## config.mk

```make
export PLATFORM = ihp-sg13g2
export DESIGN_NAME = spi_master_param
export DESIGN_NICKNAME = d
export VERILOG_FILES = /design/src/rtl/spi_pkg.sv /design/src/rtl/counter.sv /design/src/rtl/shiftreg.sv /design/src/rtl/spi_master_param_ctrl.sv /design/src/rtl/spi_master_param.sv
export SDC_FILE = /design/constraint.sdc
export NUM_CORES = 1
export LEC_CHECK = 0
export ABC_AREA = 1
export BUFFER_PORTS_ARGS = -buffer_cell sg13g2_buf_1
export CAP_MARGIN = 30
export CORE_UTILIZATION = 55
export DETAILED_ROUTE_END_ITERATION = 8
export PLACE_DENSITY = 0.76
export SLEW_MARGIN = 20
export SYNTH_ARGS = -nofsm -noshare
export SYNTH_HDL_FRONTEND = slang
export SYNTH_HIERARCHICAL = 1
export SYNTH_SLANG_ARGS = --single-unit
```

## constraint.sdc

```tcl
create_clock -name clk -period 4.9 [get_ports clk]
set_input_delay 0.49 -clock clk [delete_from_list [all_inputs] [get_ports clk]]
set_output_delay 0.49 -clock clk [all_outputs]
set_load 0.01 [all_outputs]
```

## src/rtl/spi_pkg.sv

```systemverilog
// Shared types and width helpers for the parametrised SPI master.
package spi_pkg;

  typedef enum logic [2:0] {
    IDLE,
    START,
    SCLK_HIGH,
    SCLK_LOW,
    CS_WAIT,
    DONE
  } state_t;

  localparam int FREQ_W = 3;
  // Wide enough to count to the largest half-period, 2^7 cycles.
  localparam int DIV_W  = 8;

  function automatic int size_w(input int n);
    return $clog2(n) + 1;
  endfunction

  function automatic int cs_w(input int n);
    return (n > 1) ? $clog2(n) : 1;
  endfunction

endpackage

```

## src/rtl/counter.sv

```systemverilog
// Up-counter with synchronous clear; clear wins over increment.
module counter #(
  parameter int W = 8
) (
  input  logic         clk,
  input  logic         reset,
  input  logic         clr,
  input  logic         inc,
  output logic [W-1:0] q
);

  always_ff @(posedge clk) begin
    if (reset) begin
      q <= '0;
    end else if (clr) begin
      q <= '0;
    end else if (inc) begin
      q <= q + W'(1);
    end
  end

endmodule

```

## src/rtl/shiftreg.sv

```systemverilog
// Loadable left-shift register; the serial input enters at the LSB.
module shiftreg #(
  parameter int W = 8
) (
  input  logic         clk,
  input  logic         reset,
  input  logic         load_en,
  input  logic [W-1:0] load_data,
  input  logic         shift_en,
  input  logic         shift_in,
  output logic [W-1:0] q
);

  always_ff @(posedge clk) begin
    if (reset) begin
      q <= '0;
    end else if (load_en) begin
      q <= load_data;
    end else if (shift_en) begin
      q <= {q[W-2:0], shift_in};
    end
  end

endmodule

```

## src/rtl/spi_master_param_ctrl.sv

```systemverilog
// Transaction FSM and SCLK divider; drives sclk, ready and valid, plus datapath strobes.
module spi_master_param_ctrl
  import spi_pkg::*;
#(
  parameter int SW = 7
) (
  input  logic              clk,
  input  logic              reset,
  input  logic              recv_val,
  input  logic              send_rdy,
  input  logic [FREQ_W-1:0] freq,
  input  logic [SW-1:0]     bit_cnt,
  input  logic [SW-1:0]     size,
  output logic              idle_rdy,
  output logic              send_val,
  output logic              sclk,
  output logic              load_en,
  output logic              shift_en,
  output logic              finish_en
);

  state_t           state_reg;
  logic [DIV_W-1:0] div_reg;
  logic [DIV_W-1:0] half_m1;
  logic             phase_end;

  assign half_m1   = (DIV_W'(1) << freq) - DIV_W'(1);
  assign phase_end = (div_reg == half_m1);

  assign load_en   = (state_reg == IDLE) && recv_val;
  assign shift_en  = (state_reg == SCLK_HIGH) && phase_end;
  assign finish_en = (state_reg == CS_WAIT) && phase_end;

  // Every transition clears the divider so each phase lasts exactly H cycles.
  always_ff @(posedge clk) begin
    if (reset) begin
      state_reg <= IDLE;
      div_reg   <= '0;
      idle_rdy  <= 1'b1;
      send_val  <= 1'b0;
      sclk      <= 1'b0;
    end else begin
      div_reg <= div_reg + DIV_W'(1);
      case (state_reg)
        IDLE: begin
          if (recv_val) begin
            state_reg <= START;
            div_reg   <= '0;
            idle_rdy  <= 1'b0;
          end
        end
        START: begin
          if (phase_end) begin
            state_reg <= SCLK_HIGH;
            div_reg   <= '0;
            sclk      <= 1'b1;
          end
        end
        SCLK_HIGH: begin
          if (phase_end) begin
            state_reg <= SCLK_LOW;
            div_reg   <= '0;
            sclk      <= 1'b0;
          end
        end
        SCLK_LOW: begin
          if (phase_end) begin
            div_reg <= '0;
            if (bit_cnt == size) begin
              state_reg <= CS_WAIT;
            end else begin
              state_reg <= SCLK_HIGH;
              sclk      <= 1'b1;
            end
          end
        end
        CS_WAIT: begin
          if (phase_end) begin
            state_reg <= DONE;
            div_reg   <= '0;
            send_val  <= 1'b1;
          end
        end
        DONE: begin
          if (send_rdy) begin
            state_reg <= IDLE;
            div_reg   <= '0;
            send_val  <= 1'b0;
            idle_rdy  <= 1'b1;
          end
        end
        default: begin
          state_reg <= IDLE;
          div_reg   <= '0;
          idle_rdy  <= 1'b1;
          send_val  <= 1'b0;
          sclk      <= 1'b0;
        end
      endcase
    end
  end

endmodule

```

## src/rtl/spi_master_param.sv

```systemverilog
// Mode-0 SPI master with per-transaction packet size, one-hot chip select and SCLK divider.
module spi_master_param
  import spi_pkg::*;
#(
  parameter int nbits = 34,
  parameter int ncs   = 1,
  localparam int SW   = size_w(nbits),
  localparam int CW   = cs_w(ncs)
) (
  input  logic              clk,
  input  logic              reset,
  input  logic              recv_val,
  output logic              recv_rdy,
  input  logic [nbits-1:0]  recv_msg,
  output logic              send_val,
  input  logic              send_rdy,
  output logic [nbits-1:0]  send_msg,
  input  logic              packet_size_val,
  output logic              packet_size_rdy,
  input  logic [SW-1:0]     packet_size_msg,
  input  logic              cs_addr_val,
  output logic              cs_addr_rdy,
  input  logic [CW-1:0]     cs_addr_msg,
  input  logic              freq_val,
  output logic              freq_rdy,
  input  logic [FREQ_W-1:0] freq_msg,
  output logic [ncs-1:0]    cs,
  output logic              sclk,
  output logic              mosi,
  input  logic              miso
);

  localparam logic [SW-1:0] NBITS_SZ = SW'(nbits);
  localparam logic [CW:0]   NCS_V    = (CW + 1)'(ncs);

  logic [SW-1:0]     packet_size_reg, active_size_reg, size_clean;
  logic [CW-1:0]     cs_addr_reg, active_cs_reg, cs_clean;
  logic [FREQ_W-1:0] freq_reg, active_freq_reg;
  logic [ncs-1:0]    cs_reg;
  logic [nbits-1:0]  tx_load, tx_q, rx_q;
  logic [SW-1:0]     bit_cnt;
  logic              idle_rdy, load_en, shift_en, finish_en;
  logic              unused_tx_bits;

  assign recv_rdy        = idle_rdy;
  assign packet_size_rdy = idle_rdy;
  assign cs_addr_rdy     = idle_rdy;
  assign freq_rdy        = idle_rdy;

  always_comb begin
    size_clean = packet_size_msg;
    if (packet_size_msg == '0 || packet_size_msg > NBITS_SZ) begin
      size_clean = NBITS_SZ;
    end
    cs_clean = cs_addr_msg;
    if ({1'b0, cs_addr_msg} >= NCS_V) begin
      cs_clean = '0;
    end
  end

  // Left-align the packet so its first bit sits at the MSB, which drives mosi.
  assign tx_load = recv_msg << (NBITS_SZ - packet_size_reg);

  // The transaction runs on the active_* copies, so a config write that fires
  // alongside recv only takes effect on the following transaction.
  always_ff @(posedge clk) begin
    if (reset) begin
      packet_size_reg <= NBITS_SZ;
      cs_addr_reg     <= '0;
      freq_reg        <= '0;
      active_size_reg <= NBITS_SZ;
      active_cs_reg   <= '0;
      active_freq_reg <= '0;
      cs_reg          <= '1;
    end else begin
      if (load_en) begin
        active_size_reg <= packet_size_reg;
        active_cs_reg   <= cs_addr_reg;
        active_freq_reg <= freq_reg;
        cs_reg          <= ~(ncs'(1) << cs_addr_reg);
      end else if (finish_en) begin
        cs_reg <= '1;
      end
      if (idle_rdy && packet_size_val) packet_size_reg <= size_clean;
      if (idle_rdy && cs_addr_val)     cs_addr_reg     <= cs_clean;
      if (idle_rdy && freq_val)        freq_reg        <= freq_msg;
    end
  end

  spi_master_param_ctrl #(.SW(SW)) u_ctrl (
    .clk       (clk),
    .reset     (reset),
    .recv_val  (recv_val),
    .send_rdy  (send_rdy),
    .freq      (active_freq_reg),
    .bit_cnt   (bit_cnt),
    .size      (active_size_reg),
    .idle_rdy  (idle_rdy),
    .send_val  (send_val),
    .sclk      (sclk),
    .load_en   (load_en),
    .shift_en  (shift_en),
    .finish_en (finish_en)
  );

  shiftreg #(.W(nbits)) u_tx (
    .clk       (clk),
    .reset     (reset),
    .load_en   (load_en),
    .load_data (tx_load),
    .shift_en  (shift_en),
    .shift_in  (1'b0),
    .q         (tx_q)
  );

  shiftreg #(.W(nbits)) u_rx (
    .clk       (clk),
    .reset     (reset),
    .load_en   (load_en),
    .load_data ('0),
    .shift_en  (shift_en),
    .shift_in  (miso),
    .q         (rx_q)
  );

  counter #(.W(SW)) u_bits (
    .clk   (clk),
    .reset (reset),
    .clr   (load_en),
    .inc   (shift_en),
    .q     (bit_cnt)
  );

  assign cs             = cs_reg;
  assign mosi           = tx_q[nbits-1];
  assign unused_tx_bits = ^tx_q[nbits-2:0];

  genvar gi;
  generate
    for (gi = 0; gi < nbits; gi++) begin : g_mask
      assign send_msg[gi] = rx_q[gi] & (SW'(gi) < active_size_reg);
    end
  endgenerate

endmodule

```

==> results.json, run 1 <==
{
  "run_status": "finished with violations",
  "violations": "fanout limit",
  "crit_top_cell": "buf_1",
  "netlist_area_um2": 15900,
  "wl_per_cell_um": 19.3,
  "finClkSkew_ns": 0.00435,
  "grt_pass1_wl_um": 51200,
  "rrSetupSlack_ns": 2.23,
  "area_growth_pct": 13.9,
  "relSlewSlack_pct": 82.6,
  "antenna_found_initial": 0,
  "clk_pin_slew_worst_paths_ns": 0.03,
  "rsz0062_at_grt": "no",
  "fanout_violations": 1,
  "dr.pass1.iters": 4,
  "finalPower_mw": 3.68,
  "detail-route-antenna-nets": 0,
  "port_buffers": 92,
  "synthTopCellsByArea": "dfrbpq_1, nand2_1, nand3_1",
  "dp.cells": 1608,
  "netlist_top_cells_count": "nand2_1, nand3_1, nor2b_1",
  "p_per_area_nw_per_um2": 204,
  "die_h_um": 205,
  "place_hpwl_um": 25400,
  "vias": 8799,
  "max_stage_delay_ns": 0.41,
  "vdd_drop_max_mv": 7.88,
  "cp_cell_sequence": "buf_1 -> nand2_1 -> nand2_1 -> nand2_1 -> nor2b_1 -> nand3_1 -> nor4_1 -> buf_1 -> buf_1 -> buf_1 -> buf_1 -> buf_1 -> nand3_1 -> nand2_1 -> nor2b_1 -> nor2b_1",
  "rows": 44,
  "fin_nets": 1680,
  "grt_usage_pct": 10.2,
  "ys.flop_type": "dfrbpq_1",
  "clk_latency_ns": 0.30,
  "holdWs_ns": 0.289,
  "syn_avg_cell_area_um2": 11.7,
  "cp_max_fo": 8,
  "p_leak_nw": 698,
  "grt_pass1_vias": 8667,
  "netlist_instances": 1354,
  "nFillCells": 1586,
  "htree_num_levels": 4,
  "clockBufferDepth": 2,
  "postCtsHoldBufs": 0,
  "drt_wl_total_um": 31500,
  "drive_gt1_share_pct": 4.73,
  "drv_cap": 0,
  "ys_ff_latch": 108,
  "core_um2": 28200,
  "worst_pin_slew_ns": 0.436,
  "synth_warnings": 7,
  "drt-initial-drc-count": 512,
  "route.detailed.drc": 0,
  "cts_num_sinks": 108,
  "cp-end-kind": "register",
  "setup_viol": 0,
  "synth_area_leader_cell": "dfrbpq_1",
  "die_area_um2": 42000,
  "worstPathRequired_ns": 5.08,
  "yosysMostFrequentCell": "nand2_1",
  "hold_viol_final": 0,
  "grt_max_degree": 17,
  "cp_slowest_cell": "nor4_1",
  "utilization_pct": 64.2,
  "postCtsSetupBuffers": 0,
  "cts_tree": "built",
  "cts_buffers": 17,
  "io_pins": 95,
  "die_w_um": 205,
  "n_antenna_cell": 0,
  "tap_cells": 0,
  "arrival_ns": 2.85,
  "fin_cells": 1629,
  "finalCritPeriodShare_pct": 54.6,
  "vias_per_cell": 5.40,
  "setup_tns_ns": 0,
  "drv_slew": 0,
  "synth.top_cell.area_share_pct": 33.3,
  "min_path_type": "register to register",
  "ys_types": 33,
  "final.min_clock_period_ns": 2.67,
  "worstSetupPathType": "register to register",
  "cts_resized": 0,
  "clockRootBuffer": "buf_8",
  "max_freq_mhz": 374,
  "synth-seq-area-share_pct": 33.3,
  "start_util_pct": 56.3,
  "cp-start-kind": "register",
  "grt_overflow": 0,
  "routabilityCongestion": 0.531
}
[where the power goes]
part,internal (mW),switching [mW]
combinational,0.500,0.946
clock,0.491,0.253
sequential,1.41,0.0854
total,2.40,1.28
[critical path: cells and delay by family, from the launching register on]
| family | cells | cell delay [ns] |
|---|---|---|
| buffers and inverters | 6 | 1.19 |
| flip-flops | 1 | 0.19 |
| AND/OR/NAND/NOR | 10 | 1.17 |
[cell type report]
class                      instances  area [µm²]  area share (%)
clock buffer                      17         749            4.14
timing repair buffer             196        1420            7.87
clock inverter                     4        21.8           0.120
tie                              144        1050            5.78
multi-input combinational       1076        9080            50.2
sequential                       108        5290            29.3
inverter                          84         475            2.63
[through the flow]
| step | area (µm²) | worst slack, ns |
|---|---|---|
| after floorplan | 16900 | 3.24 |
| after global placement | 17300 | 2.30 |
| after detailed placement | 17300 | 2.24 |
| after CTS | 18100 | 2.23 |
| after global routing | 18100 | 1.92 |
| final | 18100 | 2.23 |
[final timing paths]
| path | to | start | cells past startpoint |
|---|---|---|---|
| setup / recovery | u_tx/q[11] | active_freq_reg[0] | 16 |
| hold / removal | u_ctrl/send_val | u_ctrl/send_val | 2 |
| setup reg to reg | u_tx/q[11] | active_freq_reg[0] | 16 |
| hold reg to reg | u_ctrl/send_val | u_ctrl/send_val | 2 |
[routing by layer]
layer,wire (µm),GRT usage [%],vias up
Metal1,-,-,4762
Metal2,16900,26.6,3856
Metal3,13400,15.4,181
Metal4,1150,0.0636,0
Metal5,0,0,-
[layout by cell type (no fill, tap or decap), types with 15 or more instances in the layout]
cell | netlist | layout
nand2_2 | 34 | 34
o21ai_1 | 63 | 63
dfrbpq_1 | 108 | 108
tiehi | 5 | 108
nand2_1 | 451 | 451
nand3_1 | 151 | 151
nor2_1 | 72 | 72
nor2b_1 | 145 | 145
nor3_1 | 15 | 15
buf_16 | 0 | 16
a21oi_1 | 67 | 67
inv_1 | 76 | 80
buf_1 | 34 | 196
tielo | 1 | 36
nand2b_1 | 20 | 20
[cells by family (layout without fill, tap and decap cells)]
| kind of cell | count (synthesis) | after routing | synth area share, % |
|---|---|---|---|
| AO/OA/AOI/OAI | 141 | 141 | 8.36 |
| XOR/XNOR | 10 | 10 | 0.914 |
| buffers and inverters | 164 | 301 | 9.21 |
| flip-flops | 108 | 108 | 33.3 |
| multiplexers | 1 | 1 | 0.114 |
| other | 6 | 144 | 0.274 |
| AND/OR/NAND/NOR | 924 | 924 | 47.8 |
Note: power is estimated with default switching activity, not from simulation.
==> inputs of run 2 (changes only) <==
Settings changed: ABC_AREA 1 to 0, PLACE_DENSITY 0.76 to 0.79.
Clock period 4.9 ns to 2.4 ns, I/O delays scaled along.
==> run 2 against run 1 <==
  * The flow still finishes with violations (fanout limit)
  * Non-clock buffer count fell by 3
  * First-iteration DRC count fell by 15%
  * Synthesized cell count fell by 29%
  * Cell count fell by 24%
  * Sequential power rose by 120%
  * Combinational power rose by 74%
  * Critical path depth fell by 5
  * Via count fell by 19%
  * Critical endpoint is now u_rx/q[2]
  * Largest power group unchanged
==> results.json, run 2 <==
{
  "dr.pass1.iters": 5,
  "cts_resized": 0,
  "synth_warnings": 7,
  "dp.cells": 1213,
  "finalPower_mw": 7.31,
  "pre_cts_ws_ns": 0.313,
  "postCtsHoldBufs": 0,
  "relSlewSlack_pct": 83.5,
  "rsz0062_at_grt": "no",
  "route.detailed.drc": 0,
  "ys_types": 42,
  "syn_avg_cell_area_um2": 16.1,
  "hold_viol_final": 0,
  "clockRootBuffer": "buf_8",
  "vias_per_cell": 5.81,
  "wl_per_cell_um": 22.9,
  "worst_pin_slew_ns": 0.414,
  "rows": 44,
  "synth.top_cell.area_share_pct": 34.0,
  "routabilityCongestion": 0.521,
  "rrSetupSlack_ns": 0.28,
  "drive_gt1_share_pct": 3.81,
  "io_pins": 95,
  "synthTopCellsByArea": "dfrbpq_1, mux2_1, mux4_1",
  "ys.flop_type": "dfrbpq_1",
  "reg2reg_to": "u_rx/q[2]",
  "finClkSkew_ns": 0.00551,
  "worstPathRequired_ns": 2.57,
  "nFillCells": 1508,
  "worstSetupPathType": "register to register",
  "grt_overflow": 0,
  "clockBufferDepth": 2,
  "die_w_um": 203,
  "cts_tree": "built",
  "setup_viol": 0,
  "synth-seq-area-share_pct": 34.0,
  "cp-start-kind": "register",
  "cts_buffers": 17,
  "grt_pass1_vias": 7115,
  "fin_nets": 1285,
  "netlist_instances": 965,
  "clk_pin_slew_worst_paths_ns": 0.03,
  "final.min_clock_period_ns": 2.12,
  "tap_cells": 0,
  "min_path_type": "input pin to register",
  "ff2ff_path_depth": 11,
  "cp-end-kind": "register",
  "setup_tns_ns": 0,
  "drt-initial-drc-count": 434,
  "htree_num_levels": 4,
  "antenna_found_initial": 0,
  "run_status": "finished with violations",
  "grt_pass1_wl_um": 44800,
  "drt_wl_total_um": 28300,
  "cp_max_fo": 8,
  "area_growth_pct": 11.9,
  "startpoint": "active_freq_reg[2]",
  "n_antenna_cell": 0,
  "port_buffers": 92,
  "detail-route-antenna-nets": 0,
  "netlist_area_um2": 15500,
  "setup_slack_ns": 0.282,
  "drv_cap": 0,
  "die_h_um": 203,
  "ys_ff_latch": 108,
  "finalCritPeriodShare_pct": 88.2,
  "p_per_area_nw_per_um2": 420,
  "vias": 7165,
  "core_um2": 27900,
  "fanout_violations": 1,
  "fin_cells": 1234,
  "place_hpwl_um": 22700,
  "worstSetupEndpoint": "u_rx/q[2]",
  "synth_area_leader_cell": "dfrbpq_1",
  "start_util_pct": 55.8,
  "netlist_top_cells_count": "mux2_1, nor2_1, dfrbpq_1",
  "drv_slew": 0,
  "arrival_ns": 2.29,
  "clk_latency_ns": 0.30,
  "p_leak_nw": 731,
  "grt_max_degree": 17,
  "die_area_um2": 41300,
  "max_freq_mhz": 472,
  "mostFrequentLayoutCells": "buf_1, mux2_1, nor2_1",
  "grt_usage_pct": 9.11,
  "vdd_drop_max_mv": 15.1,
  "final_common_cell": "buf_1",
  "rr_startpoint": "active_freq_reg[2]",
  "postCtsSetupBuffers": 0,
  "violations": "fanout limit",
  "cts_num_sinks": 108
}
## run 2: kinds of logic after synthesis
kind of cell | after synthesis | share of synthesized area, %
and+or+nand+nor | 386 | 21.6
AOI/OAI and AO/OA | 182 | 11.1
muxes | 149 | 21.3
buffers and inverters | 111 | 9.58
DFF | 108 | 34.0
xor gates and xnor gates | 23 | 2.15
other | 6 | 0.280
## run 2: metal layers
metal,routed length (µm),vias to the layer above,global-route usage (%),share of wire (%)
Metal3,11500,169,13.4,41
Metal2,15800,3157,24.2,56
Metal4,1020,0,0.129,3.6
Metal5,0,-,0,0
Metal1,-,3839,-,-
## run 2: critical path, cell delays in order (launching register included)
cell      delay (ns)
dfrbpq_1        0.23
buf_1           0.15
and2_1          0.11
o21ai_1         0.05
a221oi_1        0.19
and3_2          0.23
and3_1          0.24
buf_2           0.20
buf_1           0.22
mux2_1          0.21
o21ai_1         0.09
nor2_1          0.05
## run 2: report_power, final
group / switching [mW] / internal, mW
combinational: 1.26 / 1.26
sequential: 0.214 / 3.06
clock: 0.509 / 1.00
## run 2: per-stage QoR
step	hold slack [ns]	cell area, µm²	util (%)
3_3_place_gp	0.287	16600	59.7
4_1_cts	0.0886	17400	62.5
3_5_place_dp	0.289	16600	59.7
2_1_floorplan	0.271	16600	-
6_report	0.112	17400	62.5
5_1_grt	0.101	17400	62.5
## run 2: area by class of cell
cell class	count	area, µm²	area share (%)
inverter	28	152	0.876
timing repair buffer	193	1420	8.16
tie	144	1050	6.00
clock buffer	17	749	4.31
sequential	108	5290	30.4
multi-input combinational	740	8730	50.1
clock inverter	4	21.8	0.125
## run 2: worst min-delay path by stage
stage / slack, ns / cells past startpoint / from / end
4_1_cts: 0.09 / 3 / freq_msg[1] / freq_reg[1]
3_5_place_dp: 0.29 / 2 / freq_reg[2] / active_freq_reg[2]
5_1_grt: 0.10 / 3 / freq_msg[0] / freq_reg[0]
6_report: 0.11 / 3 / freq_msg[1] / freq_reg[1]
2_1_floorplan: 0.27 / 2 / freq_reg[0] / active_freq_reg[0]
3_3_place_gp: 0.29 / 2 / freq_reg[0] / active_freq_reg[0]
==> inputs of run 3 (changes only) <==
Settings changed: PLACE_DENSITY 0.79 to 0.84.
==> run 3 against run 2 <==
  * Core utilization grew 0.078 points
  * Critical path depth shrank 3
  * Count of clock-buffer cells in the layout is the same
  * Sequential power is essentially flat
  * Largest cell class unchanged
  * Combinational power grew 2%
  * The run still ends with fanout limit unresolved
  * Via count grew 3.8%
  * Critical path type unchanged
==> results.json, run 3 (synthesis results as in run 2) <==
{
  "core_um2": 27900,
  "p_leak_nw": 747,
  "grt_busiest_layer": "Metal2",
  "grt_usage_pct": 9.41,
  "run_status": "finished with violations",
  "rrSetupSlack_ns": 0.26,
  "worst_pin_slew_ns": 0.442,
  "dr.pass1.iters": 5,
  "worstPathRequired_ns": 2.58,
  "cp-end-kind": "register",
  "cts_buffers": 17,
  "rows": 44,
  "drive_gt1_share_pct": 3.47,
  "max_freq_mhz": 466,
  "postCtsHoldBufs": 0,
  "die_h_um": 203,
  "drv_slew": 0,
  "rsz0062_at_grt": "no",
  "io_pins": 95,
  "hold_start": "freq_msg[1]",
  "vias_per_cell": 6.01,
  "cp-start-kind": "register",
  "nFillCells": 1439,
  "postCtsSetupBuffers": 0,
  "die_area_um2": 41300,
  "hold_viol_final": 0,
  "routabilityCongestion": 0.569,
  "min_path_type": "input pin to register",
  "holdWs_ns": 0.105,
  "grt_pass1_wl_um": 46100,
  "fanout_violations": 1,
  "finClkSkew_ns": 0.0131,
  "p_per_area_nw_per_um2": 422,
  "clk_latency_ns": 0.31,
  "setup_tns_ns": 0,
  "area_growth_pct": 12.1,
  "max_stage_delay_ns": 0.44,
  "die_w_um": 203,
  "globalRoutemetal3Util_pct": 13.3,
  "finalCritPeriodShare_pct": 89.3,
  "clockBufferDepth": 2,
  "htree_num_levels": 4,
  "startpoint": "active_freq_reg[2]",
  "antenna_found_initial": 0,
  "drt_wl_total_um": 29300,
  "arrival_ns": 2.32,
  "fin_nets": 1289,
  "vdd_drop_max_mv": 6.25,
  "final.min_clock_period_ns": 2.14,
  "rr_startpoint": "active_freq_reg[2]",
  "start_util_pct": 55.8,
  "cp_max_fo": 8,
  "cp_slowest_cell": "nand4_1",
  "place_hpwl_um": 23300,
  "mostFrequentLayoutCells": "buf_1, mux2_1, nor2_1",
  "crit_top_cell": "nand4_1",
  "n_antenna_cell": 0,
  "tap_cells": 0,
  "gr-usage-metal2_pct": 25.5,
  "drv_cap": 0,
  "cp_cell_sequence": "buf_1 -> nand4_1 -> nand2_1 -> and3_2 -> and3_1 -> nand4_1 -> or3_1 -> a21oi_1",
  "cts_num_sinks": 108,
  "worstSetupPathType": "register to register",
  "grt_pass1_vias": 7264,
  "wl_per_cell_um": 23.7,
  "violations": "fanout limit",
  "clk_pin_slew_worst_paths_ns": 0.03,
  "cts_tree": "built",
  "cts_resized": 0,
  "clockRootBuffer": "buf_8",
  "final_common_cell": "buf_1",
  "relSlewSlack_pct": 82.4,
  "grt_max_degree": 17,
  "detail-route-antenna-nets": 0,
  "port_buffers": 92,
  "drt-initial-drc-count": 500,
  "grt_overflow": 0,
  "setup_viol": 0,
  "vias": 7437,
  "grt_use_metal4_pct": 0.291,
  "route.detailed.drc": 0
}
-- run 3: changes by cell type in the layout (fill, tap and decap cells not counted) --
cell   delta
buf_2     -4
buf_1     +8
-- run 3: worst paths after layout --
| kind | endpoint | depth (start not counted) |
|---|---|---|
| max | u_bits/q[5] | 8 |
| min | freq_reg[1] | 3 |
| max reg2reg | u_bits/q[5] | 8 |
| min reg2reg | freq_reg[1] | 2 |
-- run 3: critical path: cells and delay by family (launching register included) --
| family | cells | cell delay (ns) |
|---|---|---|
| buffers and inverters | 1 | 0.16 |
| AOI/OAI and AO/OA | 1 | 0.07 |
| and+or+nand+nor | 6 | 1.57 |
| DFF | 1 | 0.20 |
-- run 3: stage by stage --
step	area (µm²)	power [mW]	instances	setup slack (ns)	utilization [%]
after global placement	16700	5.74	1217	0.384	59.8
after detailed placement	16700	5.82	1217	0.297	59.8
after floorplan	16600	5.53	1103	0.629	-
final	17400	7.36	1238	0.256	62.5
after global routing	17400	7.72	1238	0.0179	62.5
after CTS	17400	7.37	1238	0.267	62.5
-- run 3: area by class of cell --
cell class	instances	area [µm²]	area share (%)
clock buffers	17	749	4.30
repair buffers	197	1440	8.28
clock inverters	4	21.8	0.125
flip-flops and latches	108	5290	30.4
inverters	28	152	0.875
multi-input cells	740	8730	50.1
tie cells	144	1050	6.00
-- run 3: routing by layer --
metal	wire length [µm]	part of all wire (%)	up-vias
Metal1	-	-	3848
Metal4	1340	4.6	6
Metal2	16300	56	3340
Metal3	11600	40	243
Metal5	15	0.051	-
-- run 3: where the power goes --
group	switching (mW)	internal (mW)	total [mW]
registers	0.217	3.06	3.28
logic	1.29	1.27	2.56
clock network	0.521	1.00	1.52
